### config.mk
export PLATFORM = ihp-sg13g2
export DESIGN_NAME = tx_serializer_flat
export DESIGN_NICKNAME = d
export VERILOG_FILES = /design/src/rtl/tx_serializer_if.sv /design/src/rtl/tx_serializer.sv /design/src/flat_wrapper.sv
export SDC_FILE = /design/constraint.sdc
export NUM_CORES = 1
export LEC_CHECK = 0
export BUFFER_PORTS_ARGS = -buffer_cell sg13g2_buf_2
export CELL_PAD_IN_SITES_DETAIL_PLACEMENT = 0
export CELL_PAD_IN_SITES_GLOBAL_PLACEMENT = 1
export CORE_ASPECT_RATIO = 0.9
export CORE_MARGIN = 22
export CORE_UTILIZATION = 48
export DETAILED_ROUTE_END_ITERATION = 10
export HOLD_SLACK_MARGIN = 0.06
export PLACE_DENSITY = 0.77
export SLEW_MARGIN = 10
export SYNTH_ARGS = -nofsm -noshare
export SYNTH_HDL_FRONTEND = slang
export SYNTH_SLANG_ARGS = --single-unit
### constraint.sdc
create_clock -name CLK -period 1.2 [get_ports CLK]
set_input_delay 0.12 -clock CLK [delete_from_list [all_inputs] [get_ports CLK]]
set_output_delay 0.12 -clock CLK [all_outputs]
set_load 0.005 [all_outputs]
### src/rtl/tx_serializer_if.sv
// Parallel-load / transmit handshake between the access controller and tx_serializer.
interface tx_serializer_if #(
    parameter int unsigned DATA_WIDTH = 8
);
    logic [DATA_WIDTH-1:0] DIN;
    logic                  PARALLEL_LOAD;
    logic                  Tx_DATA;
    logic                  TX_OUT;
    logic                  BUSY;
    logic                  Tx_DONE;

    modport master (
        output DIN, PARALLEL_LOAD, Tx_DATA,
        input  TX_OUT, BUSY, Tx_DONE
    );

    modport slave (
        input  DIN, PARALLEL_LOAD, Tx_DATA,
        output TX_OUT, BUSY, Tx_DONE
    );
endinterface

### src/rtl/tx_serializer.sv
// Framed LSB-first serial transmitter: start bit, payload, optional even parity, stop bit.
// Optional feature: define TX_PARITY_EN to insert an even-parity bit between data and stop.
module tx_serializer #(
    parameter int unsigned DATA_WIDTH   = 8,
    parameter int unsigned CLKS_PER_BIT = 1
) (
    input  logic            CLK,
    input  logic            RESET,
    tx_serializer_if.slave  bus
);
    localparam int unsigned BIT_W = $clog2(DATA_WIDTH + 1);
    localparam int unsigned CNT_W = (CLKS_PER_BIT > 1) ? $clog2(CLKS_PER_BIT) : 1;

    typedef enum logic [2:0] {
        IDLE   = 3'd0,
        START  = 3'd1,
        DATA   = 3'd2,
`ifdef TX_PARITY_EN
        PARITY = 3'd3,
`endif
        STOP   = 3'd4,
        DONE   = 3'd5
    } state_t;

    state_t                state;
    logic [DATA_WIDTH-1:0] hold;
    logic [DATA_WIDTH-1:0] shift;
    logic [BIT_W-1:0]      bit_idx;
    logic [CNT_W-1:0]      cnt;
    logic                  tx_out;
    logic                  busy;
    logic                  done;
`ifdef TX_PARITY_EN
    logic                  parity;
`endif

    logic [DATA_WIDTH-1:0] start_word;
    logic [DATA_WIDTH-1:0] shift_nxt;
    logic                  last_tick;

    // A load in the same cycle as a start goes straight into the frame
    assign start_word = bus.PARALLEL_LOAD ? bus.DIN : hold;
    assign shift_nxt  = shift >> 1;
    assign last_tick  = (cnt == CNT_W'(CLKS_PER_BIT - 1));

    always_ff @(posedge CLK or posedge RESET) begin
        if (RESET) begin
            state   <= IDLE;
            hold    <= '0;
            shift   <= '0;
            bit_idx <= '0;
            cnt     <= '0;
            tx_out  <= 1'b1;
            busy    <= 1'b0;
            done    <= 1'b0;
`ifdef TX_PARITY_EN
            parity  <= 1'b0;
`endif
        end else begin
            done <= 1'b0;
            case (state)
                IDLE, DONE: begin
                    state  <= IDLE;
                    tx_out <= 1'b1;
                    busy   <= 1'b0;
                    if (bus.PARALLEL_LOAD) hold <= bus.DIN;
                    if (bus.Tx_DATA) begin
                        shift  <= start_word;
                        state  <= START;
                        tx_out <= 1'b0;
                        busy   <= 1'b1;
                        cnt    <= '0;
`ifdef TX_PARITY_EN
                        parity <= ^start_word;
`endif
                    end
                end
                START: begin
                    if (last_tick) begin
                        cnt     <= '0;
                        bit_idx <= '0;
                        state   <= DATA;
                        tx_out  <= shift[0];
                    end else begin
                        cnt <= cnt + CNT_W'(1);
                    end
                end
                DATA: begin
                    if (last_tick) begin
                        cnt   <= '0;
                        shift <= shift_nxt;
                        if (bit_idx == BIT_W'(DATA_WIDTH - 1)) begin
`ifdef TX_PARITY_EN
                            state  <= PARITY;
                            tx_out <= parity;
`else
                            state  <= STOP;
                            tx_out <= 1'b1;
`endif
                        end else begin
                            bit_idx <= bit_idx + BIT_W'(1);
                            tx_out  <= shift_nxt[0];
                        end
                    end else begin
                        cnt <= cnt + CNT_W'(1);
                    end
                end
`ifdef TX_PARITY_EN
                PARITY: begin
                    if (last_tick) begin
                        cnt    <= '0;
                        state  <= STOP;
                        tx_out <= 1'b1;
                    end else begin
                        cnt <= cnt + CNT_W'(1);
                    end
                end
`endif
                STOP: begin
                    if (last_tick) begin
                        cnt    <= '0;
                        state  <= DONE;
                        busy   <= 1'b0;
                        done   <= 1'b1;
                        tx_out <= 1'b1;
                    end else begin
                        cnt <= cnt + CNT_W'(1);
                    end
                end
                default: begin
                    state  <= IDLE;
                    tx_out <= 1'b1;
                    busy   <= 1'b0;
                end
            endcase
        end
    end

    assign bus.TX_OUT  = tx_out;
    assign bus.BUSY    = busy;
    assign bus.Tx_DONE = done;
endmodule

### src/flat_wrapper.sv
// flat-port wrapper written by rule: the top's interface ports become plain ports
module tx_serializer_flat 
#(
    parameter int unsigned DATA_WIDTH   = 8,
    parameter int unsigned CLKS_PER_BIT = 1
)
  (CLK, RESET, bus_DIN, bus_PARALLEL_LOAD, bus_Tx_DATA, bus_TX_OUT, bus_BUSY, bus_Tx_DONE);
  tx_serializer_if #(.DATA_WIDTH(DATA_WIDTH)) bus_i ();
  input  logic CLK;
  input  logic RESET;
  input wire logic [$bits(bus_i.DIN)-1:0] bus_DIN;
  input wire logic [$bits(bus_i.PARALLEL_LOAD)-1:0] bus_PARALLEL_LOAD;
  input wire logic [$bits(bus_i.Tx_DATA)-1:0] bus_Tx_DATA;
  output wire logic [$bits(bus_i.TX_OUT)-1:0] bus_TX_OUT;
  output wire logic [$bits(bus_i.BUSY)-1:0] bus_BUSY;
  output wire logic [$bits(bus_i.Tx_DONE)-1:0] bus_Tx_DONE;
  assign bus_i.DIN = bus_DIN;
  assign bus_i.PARALLEL_LOAD = bus_PARALLEL_LOAD;
  assign bus_i.Tx_DATA = bus_Tx_DATA;
  assign bus_TX_OUT = bus_i.TX_OUT;
  assign bus_BUSY = bus_i.BUSY;
  assign bus_Tx_DONE = bus_i.Tx_DONE;
  tx_serializer #(.DATA_WIDTH(DATA_WIDTH), .CLKS_PER_BIT(CLKS_PER_BIT)) u_core (.CLK(CLK), .RESET(RESET), .bus(bus_i));
endmodule
# Word-level counts from Yosys, hierarchy flattened
# Cells that the tools add are included.
[totals]
regBits = 27
input_bits = 12
output_inout_bits = 3
[op_classes]
addsub = 2
n_eq_ne = 11
mux = 28
bitwise_logic = 1
reduce_logical = 13
[ops]
columns = ["op", "count"]
rows = [
  ["$mux 8", 3],
  ["$pmux 8 s2", 1],
  ["$mux 1", 12],
  ["$mux 3", 4],
  ["$mux 4", 3],
  ["$pmux 3 s4", 1],
  ["$ne 2x2->1 const B", 5],
  ["$pmux 4 s2", 1],
  ["$reduce_and 4->1", 2],
  ["$eq 3x3->1 const B", 2],
  ["$reduce_and 3->1", 2],
  ["$reduce_bool 2->1", 3],
  ["$add 4x1->4 const B", 1],
  ["$eq 4x3->1 const B", 1],
  ["$pmux 1 s4", 1],
  ["$reduce_and 2->1", 2],
  ["$reduce_or 2->1", 2],
  ["$eq 3x1->1 const B", 1],
  ["$eq 3x2->1 const B", 1],
  ["$logic_not 3->1", 1],
  ["$pmux 1 s3", 1],
  ["$reduce_or 3->1", 1],
  ["$ne 2x1->1 const B", 1],
  ["$pmux 1 s2", 1],
  ["other kinds (2)", 2],
]

# Logic depth before layout (Yosys ltp)
# Gate-level depths: netlist of run 1.
[logic_depth]
ltp_word = 4
ltp_mapped = 5

# Worst setup path before layout of run 1
# No wires, ideal clock.
[synth_timing]
path_type = "register to register"
start = "register u_core.state[0]"
end = "register u_core.hold[3]"
setup_ns = 0.122
arrival_time_ns = 0.797
t_required_ns = 1.078
slack_ns = 0.282
stages_incl_launch_ff = 6
path_buffers = 1
period_less_slack_ns = 0.918
path_cell_list = "dfrbpq_1 xor2_1 nor2_2 and2_1 buf_8 mux2_1"
[synth_via]
elab_chain_len = 2
[synth_lines]
columns = ["item", "line", "rtl"]
rows = [
  ["start: declaration", "tx_serializer.sv:25", "state_t state;"],
  ["start signal: assignment", "tx_serializer.sv:48", "state <= IDLE;"],
  ["start signal: assignment", "tx_serializer.sv:63", "state <= IDLE;"],
  ["start signal: assignment", "tx_serializer.sv:69", "state <= START;"],
  ["$eq 3x3->1 / $logic_not 3->1 (equally long branches)", "tx_serializer.sv:61", "case (state)"],
  ["$reduce_or 2->1 *", "tx_serializer.sv:61", ""],
  ["end signal: assignment", "tx_serializer.sv:66", "if (bus.PARALLEL_LOAD) hold <= bus.DIN;"],
  ["end: declaration", "tx_serializer.sv:26", "logic [DATA_WIDTH-1:0] hold;"],
]
# Mark *: on every way between the ends. The rest lies on a longest branch, timed or not.
# A chain may end at the register's enable or synchronous reset.

# Worst setup path in the final report of run 1
# Ends and elaborated chain as after synthesis.

==> results_dict.tcl, run 1 <==
set metrics [dict create \
    yosys.area_share.simple_pct 9.584 \
    clock_path_buffers 2 \
    cap_viol_max_count 0 \
    via_count 810 \
    wl_per_cell_microns 27.15 \
    cts.reportedPaths.clkPinSlew_ps 50 \
    unrepaired_setup_endpoints_after_global_routing "false" \
    floorplan.rows 17 \
    switching_fraction_of_total_power_pct 22.50 \
    drt_first_pass_iters 4 \
    status "complete, no violations" \
    ioPinCount 15 \
    timing.final.crit_share_pct 88.02 \
    critical_path.endpoint_type "flop" \
    drive_gt1_share_pct 21.09 \
    synth.distinct_cells 23 \
    max_slew.worst_pin.slew_ps 213.8 \
    hold_buffers 0 \
    synthXorXnorAreaFrac_pct 0.6285 \
    route.antenna.remaining_nets 0 \
    hpwl_mm 2.635 \
    flow.area_growth_from_synthesis_pct 8.405 \
    viasPerCell 6.328 \
    internal_power_uw 2432 \
    yosys-top-cells-area "dfrbpq_1, mux2_1, mux2_2" \
    peakVddDrop_mv 4.588 \
    hold_viol_final 0 \
    final_critical_path_setup_slack_ps 143.8 \
    initial_antenna_violation_count 0 \
    finalSetupViolations 0 \
    synth.ff_latch_count 26 \
    fill_cells 272 \
    port_buffers 14 \
    clkPwrFrac_pct 11.0 \
    power.share.sequential_pct 59.5 \
    clock_sink_count 26 \
    synth_compound_gate_area_share_pct 6.203 \
    crit_start "u_core.state[0]$_DFFE_PP0P_" \
    max_slew_margin_pct 91.48 \
    well_tap_cells 0 \
    ys.warnings.count 1 \
    cts.repair.resized 0 \
    crit_arrival_ps 1140 \
    report.final.slew_viol_count 0 \
    grt_pass1_vias 947 \
    synth_area_leader_cell "dfrbpq_1" \
    syn_area_sq_mm 0.002310 \
    worstSetupStartpointType "flop" \
    worst_skew_pair_later_pin_latency_ps 200 \
    largest_family_of_logic_cells_by_synthesized_area "multiplexers" \
    post_synth_mux_area_share_pct 24.59 \
    ctsHtreeMaxLevel 2 \
    grt_overflow_total 0 \
    tritoncts.num_buffers 5 \
    netlist.area_leader.share_pct 55.15 \
    power.density_mw_per_mm2 1253 \
    global_route_wire_length_before_repair_mm 5.817 \
    gpl.final_weighted_congestion 0.4770 \
    holdCritPathClass "in2reg" \
    grt_max_degree 9 \
    area.sequential_sq_mm 0.001274 \
    timing.hold.worst.start "bus_DIN[7]" \
    syn-instance-count 105 \
    fp.dieH_microns 109.8 \
    grt.total_usage_pct 4.155 \
    required_ps 1280 \
    worst-setup-path-type "reg2reg" \
    synth-seq-area-share_pct 55.15 \
    area_taken_by_multi_input_logic_gates_sq_um 947.1 \
    final_cell_mix "mux2_1, dfrbpq_1, buf_2" \
    power_switching_uw 706.3 \
    timing.final.crit_period_ps 1056 \
    synthesis.nets 117 \
    skew_ps 4.289 \
    starting_density_of_the_core_pct 49.26 \
    cts_root_buffer "buf_4" \
    synth_area_per_cell_sq_um 22.00 \
    static-leakage-power_uw 0.1491 \
    antenna-diode-count 0 \
    drt_iter0_drc 30 \
    fp.dieArea_sq_mm 0.01286 \
    drv_fanout 0 \
    fin_setup_tns_ps 0 \
    detail_route.drc_violations 0 \
    commonest_non_fill_non_tap_cell_in_the_layout "mux2_1" \
    crit_path_max_fanout 6 \
    drt-total-wl_mm 3.475 \
    dpl_worst_slack_ps 165.3 \
    critical_path.reg2reg.startpoint "u_core.state[0]$_DFFE_PP0P_" \
    clock_tree_from_tritoncts "done" \
    fin_nets 140 \
    pwr-share-comb_pct 29.4 \
    die_width_microns 117.1 \
    design.core.area_sq_mm 0.004688 \
    timing.fmax_mhz 946.8 \
    cts.repair_timing.setup_buffer_count 0 \
]
per-layer routing:
metal,routed length [microns],up-vias,global-route usage (%)
Metal1,-,431,-
Metal2,1745,372,9.996
Metal4,32,0,0
Metal3,1696,7,6.987
Metal5,0,-,0
registers in the layout (all words and copies together), names as in the netlist:
| name | flops |
|---|---|
| u_core.bus.TX_OUT | 1 |
| u_core.state | 3 |
| u_core.bus.Tx_DONE | 1 |
| u_core.bus.BUSY | 1 |
| u_core.bit_idx | 4 |
| u_core.hold | 8 |
| u_core.shift | 8 |
worst max-delay path: stages, from the launching register on:
cell and delay (ps):
dfrbpq_1 260, xor2_1 140, nor2_2 140, and2_1 210, mux2_1 190
final timing paths:
check                      slack (ps)                            end  cells after the start
setup / recovery                  140     u_core.hold[3]$_DFFE_PP0P_                      4
hold / removal                    120     u_core.hold[7]$_DFFE_PP0P_                      2
setup reg to reg                  140     u_core.hold[3]$_DFFE_PP0P_                      4
hold reg to reg                   300    u_core.bus.BUSY$_DFFE_PP0P_                      2
max in group asynchronous         630     u_core.hold[2]$_DFFE_PP0P_                      3
min in group asynchronous         290  u_core.bit_idx[0]$_DFFE_PP0P_                      2
cell usage after synthesis:
cell type  number
a21o_1          2
mux2_2          3
nand2_2         1
buf_8           1
inv_1           5
a221oi_1        1
nand3_1         2
nand2_1         1
mux2_1         28
or2_1           2
and2_1          3
nand2b_1        4
nor3_2          1
nor2_2          2
xor2_1          1
nor2b_1         4
nor2_1          4
buf_4           2
dfrbpq_1       26
a22oi_1         2
o21ai_1         3
a21oi_1         6
buf_2           1
logic make-up (layout without fill, tap and decap cells):
logic type / after synthesis / count (layout)
AOI/OAI and AO/OA: 14 / 14
muxes: 31 / 31
DFF: 26 / 26
xor gates and xnor gates: 1 / 1
and+or+nand+nor: 24 / 24
buffers and inverters: 9 / 32
power by group through the flow:
| stage | logic [uW] | clock network (uW) | registers, uW |
|---|---|---|---|
| final | 924 | 346 | 1870 |
| after global routing | 1020 | 392 | 1900 |
| after CTS | 934 | 355 | 1870 |
| after detailed placement | 928 | 0 | 1880 |
| after global placement | 893 | 0 | 1870 |
| after floorplan | 798 | 0 | 1830 |
layout make-up:
class | instances | area share, %
inverter | 5 | 1.087
clock inverter | 2 | 0.4348
timing repair buffer | 20 | 6.884
sequential | 26 | 50.87
multi-input combinational | 70 | 37.83
clock buffer | 5 | 2.899
metrics by stage:
step           total power [uW]  cells  area (sq um)  hold WS (ps)  util (%)
3_5_place_dp               2812    121          2420         281.5     51.63
6_report                   3138    128          2504         118.0     53.41
4_1_cts                    3158    128          2504         110.6     53.41
5_1_grt                    3313    128          2504         102.7     53.41
3_3_place_gp               2767    121          2420         279.4     51.63
2_1_floorplan              2631    105          2310         249.1         -
Note: power is estimated with default switching activity, not from simulation.
==> inputs of run 2 (changes only) <==
CORE_ASPECT_RATIO = not set   (was 0.9)
SKIP_CTS_REPAIR_TIMING = 1   (was not set)
==> run 2 against run 1 <==
  * Cell area decreased by 1.1%
  * Register-to-register slack improved by 30 ps
  * First-iteration DRC count increased by 3.3%
  * Critical path type unchanged
  * Highest routed layer unchanged
==> results_dict.tcl, run 2 (synthesized netlist as in run 1, its figures left out) <==
set metrics [dict create \
    status "complete, no violations" \
    clock_tree_from_tritoncts "done" \
    design.core.area_sq_mm 0.004703 \
    antenna-diode-count 0 \
    critPathBufInv 0 \
    wl_per_cell_microns 25.57 \
    clock_sink_count 26 \
    commonest_non_fill_non_tap_cell_in_the_layout "mux2_1" \
    fp.dieH_microns 113.4 \
    grt_pass1_vias 880 \
    unrepaired_setup_endpoints_after_global_routing "false" \
    report.final.slew_viol_count 0 \
    grt_max_degree 9 \
    final_cell_mix "mux2_1, dfrbpq_1, buf_2" \
    die_width_microns 113.4 \
    path_depth 4 \
    timing.critical_path.slowest_cell_delay_ps 270 \
    flow.area_growth_from_synthesis_pct 7.227 \
    critical_path.endpoint_type "flop" \
    post-layout-total-power_uw 3032 \
    worst_skew_pair_later_pin_latency_ps 210 \
    drive_gt1_share_pct 21.09 \
    viasPerCell 6.180 \
    grt.total_usage_pct 4.060 \
    cap_viol_max_count 0 \
    reg.largest.list "u_core.hold (8), u_core.shift (8), u_core.bit_idx (4)" \
    hold_path_depth 2 \
    drt-total-wl_mm 3.273 \
    clock_path_buffers 2 \
    ff2ff_setup_slack_ps 170 \
    critical_r2r_capture "u_core.hold[3]$_DFFE_PP0P_" \
    critical_path.reg2reg.startpoint "u_core.state[0]$_DFFE_PP0P_" \
    timing.fmax_mhz 973.0 \
    timing.final.crit_share_pct 85.64 \
    cts.reportedPaths.clkPinSlew_ps 80 \
    floorplan.rows 18 \
    timing.final.crit_period_ps 1028 \
    drv_fanout 0 \
    drt-metal2-wl_mm 1.688 \
    timing.hold.worst.start "bus_DIN[6]" \
    worst-setup-path-type "reg2reg" \
    required_ps 1310 \
    hpwl_mm 2.500 \
    power.density_mw_per_mm2 1224 \
    slowest_library_cell_on_the_worst_path "dfrbpq_1" \
    metal3_wirelength_mm 1.574 \
    fp.dieArea_sq_mm 0.01285 \
    via_count 791 \
    starting_density_of_the_core_pct 49.11 \
    global_route_wire_length_before_repair_mm 5.515 \
    worst_path_dominant_cell_family "simple AND/OR/NAND/NOR gates" \
    drt_iter0_drc 31 \
    skew_ps 6.025 \
    finalSetupViolations 0 \
    fin_setup_tns_ps 0 \
    well_tap_cells 0 \
    worstSetupStartpointType "flop" \
    timing.reg2reg.worst_path_depth 4 \
    peakVddDrop_mv 8.051 \
    detail_route.drc_violations 0 \
    crit_arrival_ps 1140 \
    detailroute.wirelength.metal4_microns 10 \
    crit_path_max_fanout 6 \
    fill_cells 258 \
    ioPinCount 15 \
    min_to "u_core.hold[6]$_DFFE_PP0P_" \
    max_slew_margin_pct 91.20 \
    dpl_worst_slack_ps 178.9 \
    cts_root_buffer "buf_2" \
    gpl.final_weighted_congestion 0.4756 \
    tritoncts.num_buffers 5 \
    holdCritPathClass "in2reg" \
    final_critical_path_setup_slack_ps 172.3 \
    fin_nets 140 \
    initial_antenna_violation_count 0 \
    crit_chain "xor2_1 -> nor2_2 -> and2_1 -> mux2_1" \
    static-leakage-power_uw 0.1530 \
    port_buffers 14 \
    ctsHtreeMaxLevel 2 \
    grt_overflow_total 0 \
    max_slew.worst_pin.slew_ps 220.5 \
    hold_viol_final 0 \
    route.antenna.remaining_nets 0 \
    drt_first_pass_iters 4 \
]
run 2: area by class of cell:
class	count	area, sq um	area share, %
clock buffer	5	45.36	1.831
clock inverter	2	10.89	0.4396
inverter	5	27.22	1.099
multi-input combinational	70	947.1	38.24
sequential	26	1274	51.43
timing repair buffer	20	172.4	6.960
run 2: worst max path at each step:
stage / slack [ps] / to / startpoint
detailed placement: 180 / u_core.hold[7]$_DFFE_PP0P_ / u_core.state[0]$_DFFE_PP0P_
CTS: 170 / u_core.hold[3]$_DFFE_PP0P_ / u_core.state[0]$_DFFE_PP0P_
global route: 110 / u_core.hold[3]$_DFFE_PP0P_ / u_core.state[0]$_DFFE_PP0P_
finish: 170 / u_core.hold[3]$_DFFE_PP0P_ / u_core.state[0]$_DFFE_PP0P_
floorplan: 280 / u_core.hold[3]$_DFFE_PP0P_ / u_core.state[0]$_DFFE_PP0P_
global placement: 220 / u_core.hold[7]$_DFFE_PP0P_ / u_core.state[0]$_DFFE_PP0P_
run 2: per-layer routing:
metal   vias to the layer above  share of wire (%)  global-route usage [%]
Metal1                      430                  -                       -
Metal2                      357                 52                   9.653
Metal3                        4                 48                   6.926
Metal4                        0               0.31                       0
Metal5                        -                  0                       0
run 2: power by group:
group	internal, uW	switching, uW
Sequential	1690	159
Combinational	568	338
Clock	89.1	183
Total	2350	680
run 2: through the flow:
step / cell area [sq um] / hold slack (ps) / utilization (%) / std cells
2_1_floorplan: 2310 / 249.1 / - / 105
3_3_place_gp: 2420 / 274.7 / 51.47 / 121
3_5_place_dp: 2420 / 278.4 / 51.47 / 121
4_1_cts: 2477 / 94.28 / 52.66 / 128
5_1_grt: 2477 / 81.04 / 52.66 / 128
6_report: 2477 / 96.43 / 52.66 / 128
==> inputs of run 3 (changes only) <==
GPL_TIMING_DRIVEN = 0   (was not set)
clock period = 1 ns   (was 1.2 ns; I/O delays follow)
==> run 3 against run 2 <==
  * Non-clock buffer count up 9
  * Utilization up 3.1 points
  * Worst setup slack worse by 120 ps
  * First-iteration DRC count is 9.7% higher
  * Sequential share of layout area shrank 2.7 points
  * Register-to-register slack got worse by 120 ps
  * Sequential cell count stayed put
  * Total power rose by 28%
  * Critical path type unchanged
  * Critical endpoint is now u_core.shift[0]$_DFFE_PP0P_
  * Sequential power increased by 21%
  * Cell area grew 5.9%
  * Wire length grew 15%
==> results_dict.tcl, run 3 (synthesized netlist as in run 1, its figures left out) <==
set metrics [dict create \
    status "complete, no violations" \
    switching_fraction_of_total_power_pct 22.74 \
    drt_iter0_drc 34 \
    ioPinCount 15 \
    critical-path-top-cell-by-count "mux2_1" \
    die_width_microns 113.4 \
    hold_viol_final 0 \
    drive_gt1_share_pct 24.09 \
    final_cell_mix "mux2_1, dfrbpq_1, buf_2" \
    report.final.slew_viol_count 0 \
    timing.critical_path.slowest_cell_delay_ps 230 \
    max_slew.worst_pin.slew_ps 241.2 \
    cts_root_buffer "buf_2" \
    route.antenna.remaining_nets 0 \
    fill_cells 251 \
    antenna-diode-count 0 \
    starting_density_of_the_core_pct 49.11 \
    port_buffers 13 \
    global_route_wire_length_before_repair_mm 5.738 \
    peakVddDrop_mv 6.730 \
    timing.final.crit_period_ps 951.3 \
    power_switching_uw 881.0 \
    crit_arrival_ps 1040 \
    floorplan.rows 18 \
    worst-setup-path-type "reg2reg" \
    grt_pass1_vias 886 \
    skew_ps 11.67 \
    worst_skew_pair_later_pin_latency_ps 210 \
    power.share.sequential_pct 57.8 \
    crit_chain "xor2_1 -> nor3_2 -> mux2_1 -> mux2_1" \
    reg.largest.list "u_core.hold (8), u_core.shift (8), u_core.bit_idx (4)" \
    well_tap_cells 0 \
    tritoncts.num_buffers 5 \
    internal_power_uw 2994 \
    max_slew_margin_pct 90.38 \
    static-leakage-power_uw 0.1465 \
    clock_tree_from_tritoncts "done" \
    drt_first_pass_iters 4 \
    via_count 840 \
    fp.dieArea_sq_mm 0.01285 \
    ctsHtreeMaxLevel 2 \
    crit_path_max_fanout 5 \
    hpwl_mm 2.746 \
    final_cell_count_no_fill 137 \
    clkPwrFrac_pct 8.3 \
    flow.area_growth_from_synthesis_pct 13.59 \
    clock_path_buffers 2 \
    cts.reportedPaths.clkPinSlew_ps 80 \
    initial_antenna_violation_count 0 \
    fin_nets 149 \
    design.core.area_sq_mm 0.004703 \
    drt-total-wl_mm 3.777 \
    slowest_library_cell_on_the_worst_path "dfrbpq_2" \
    holdCritPathClass "in2reg" \
    finalSetupViolations 0 \
    gpl.final_weighted_congestion 0.4731 \
    required_ps 1090 \
    drv_fanout 0 \
    wl_per_cell_microns 27.57 \
    cap_viol_max_count 0 \
    commonest_non_fill_non_tap_cell_in_the_layout "mux2_1" \
    post-layout-total-power_uw 3875 \
    timing.fmax_mhz 1051 \
    pwr-share-comb_pct 33.9 \
    unrepaired_setup_endpoints_after_global_routing "false" \
    detail_route.drc_violations 0 \
    grt_max_degree 9 \
    dpl.cell_count 125 \
    grt.total_usage_pct 4.341 \
    viasPerCell 6.131 \
    fp.dieH_microns 113.4 \
    power.density_mw_per_mm2 1477 \
    critical_path.endpoint_type "flop" \
    timing.final.crit_share_pct 95.13 \
    clock_sink_count 26 \
    worstSetupStartpointType "flop" \
    grt_overflow_total 0 \
]
[run 3: cell types whose count changed in the layout (fill, tap and decap cells not counted)]
cell      change
dfrbpq_2      +3
buf_8         +2
buf_2         -1
buf_1         +6
dfrbpq_1      -3
buf_16        +1
buf_4         +1
[run 3: area by class of cell]
class                   count  area, sq um  share of cell area (%)
repair buffers             25        243.1                   9.267
inverters                   5        27.22                   1.037
multi-input cells          70        947.1                   36.10
plain buffers               4        70.76                   2.697
clock inverters             2        10.89                  0.4149
flip-flops and latches     26         1279                   48.76
clock buffers               5        45.36                   1.729
[run 3: critical path: cells and delay by family, from the launching register on]
family,cells,cell delay [ps]
xor+xnor,1,130
simple gates,1,160
mux,2,320
flops,1,230
[run 3: routing by layer]
layer,track usage (%),up-vias,routed length [microns]
Metal1,-,451,-
Metal2,11.66,376,2099
Metal3,6.411,13,1592
Metal4,0,0,85
Metal5,0,-,0
[run 3: final timing paths]
path | start | end | slack, ps | cells after the start
min reg2reg | u_core.bus.BUSY$_DFFE_PP0P_ | u_core.bus.BUSY$_DFFE_PP0P_ | 290 | 2
max in group asynchronous | RESET | u_core.hold[1]$_DFFE_PP0P_ | 470 | 4
min in group asynchronous | RESET | u_core.state[2]$_DFFE_PP0P_ | 410 | 4
max reg2reg | u_core.state[0]$_DFFE_PP0P_ | u_core.shift[0]$_DFFE_PP0P_ | 50 | 4
min | bus_DIN[7] | u_core.hold[7]$_DFFE_PP0P_ | 90 | 2
max | u_core.state[0]$_DFFE_PP0P_ | u_core.shift[0]$_DFFE_PP0P_ | 50 | 4
[run 3: power by group through the flow]
stage / Sequential (uW) / Clock, uW / Combinational (uW)
floorplan: 2200 / 0 / 958
global placement: 2240 / 0 / 1120
detailed placement: 2260 / 0 / 1170
CTS: 2240 / 331 / 1180
global route: 2270 / 369 / 1420
finish: 2240 / 320 / 1310
[run 3: through the flow]
step / utilization, % / instance area [sq um] / TNS [ps] / worst slack (ps) / hold slack [ps]
6_report: 55.79 / 2624 / 0 / 48.69 / 86.66
5_1_grt: 55.79 / 2624 / 0 / 0.1990 / 61.81
4_1_cts: 53.90 / 2535 / -1366 / -200.4 / 78.86
3_5_place_dp: 52.70 / 2478 / -997.1 / -171.8 / 278.7
3_3_place_gp: 51.62 / 2428 / 0 / 1.315 / 272.5
2_1_floorplan: - / 2310 / 0 / 81.66 / 229.1
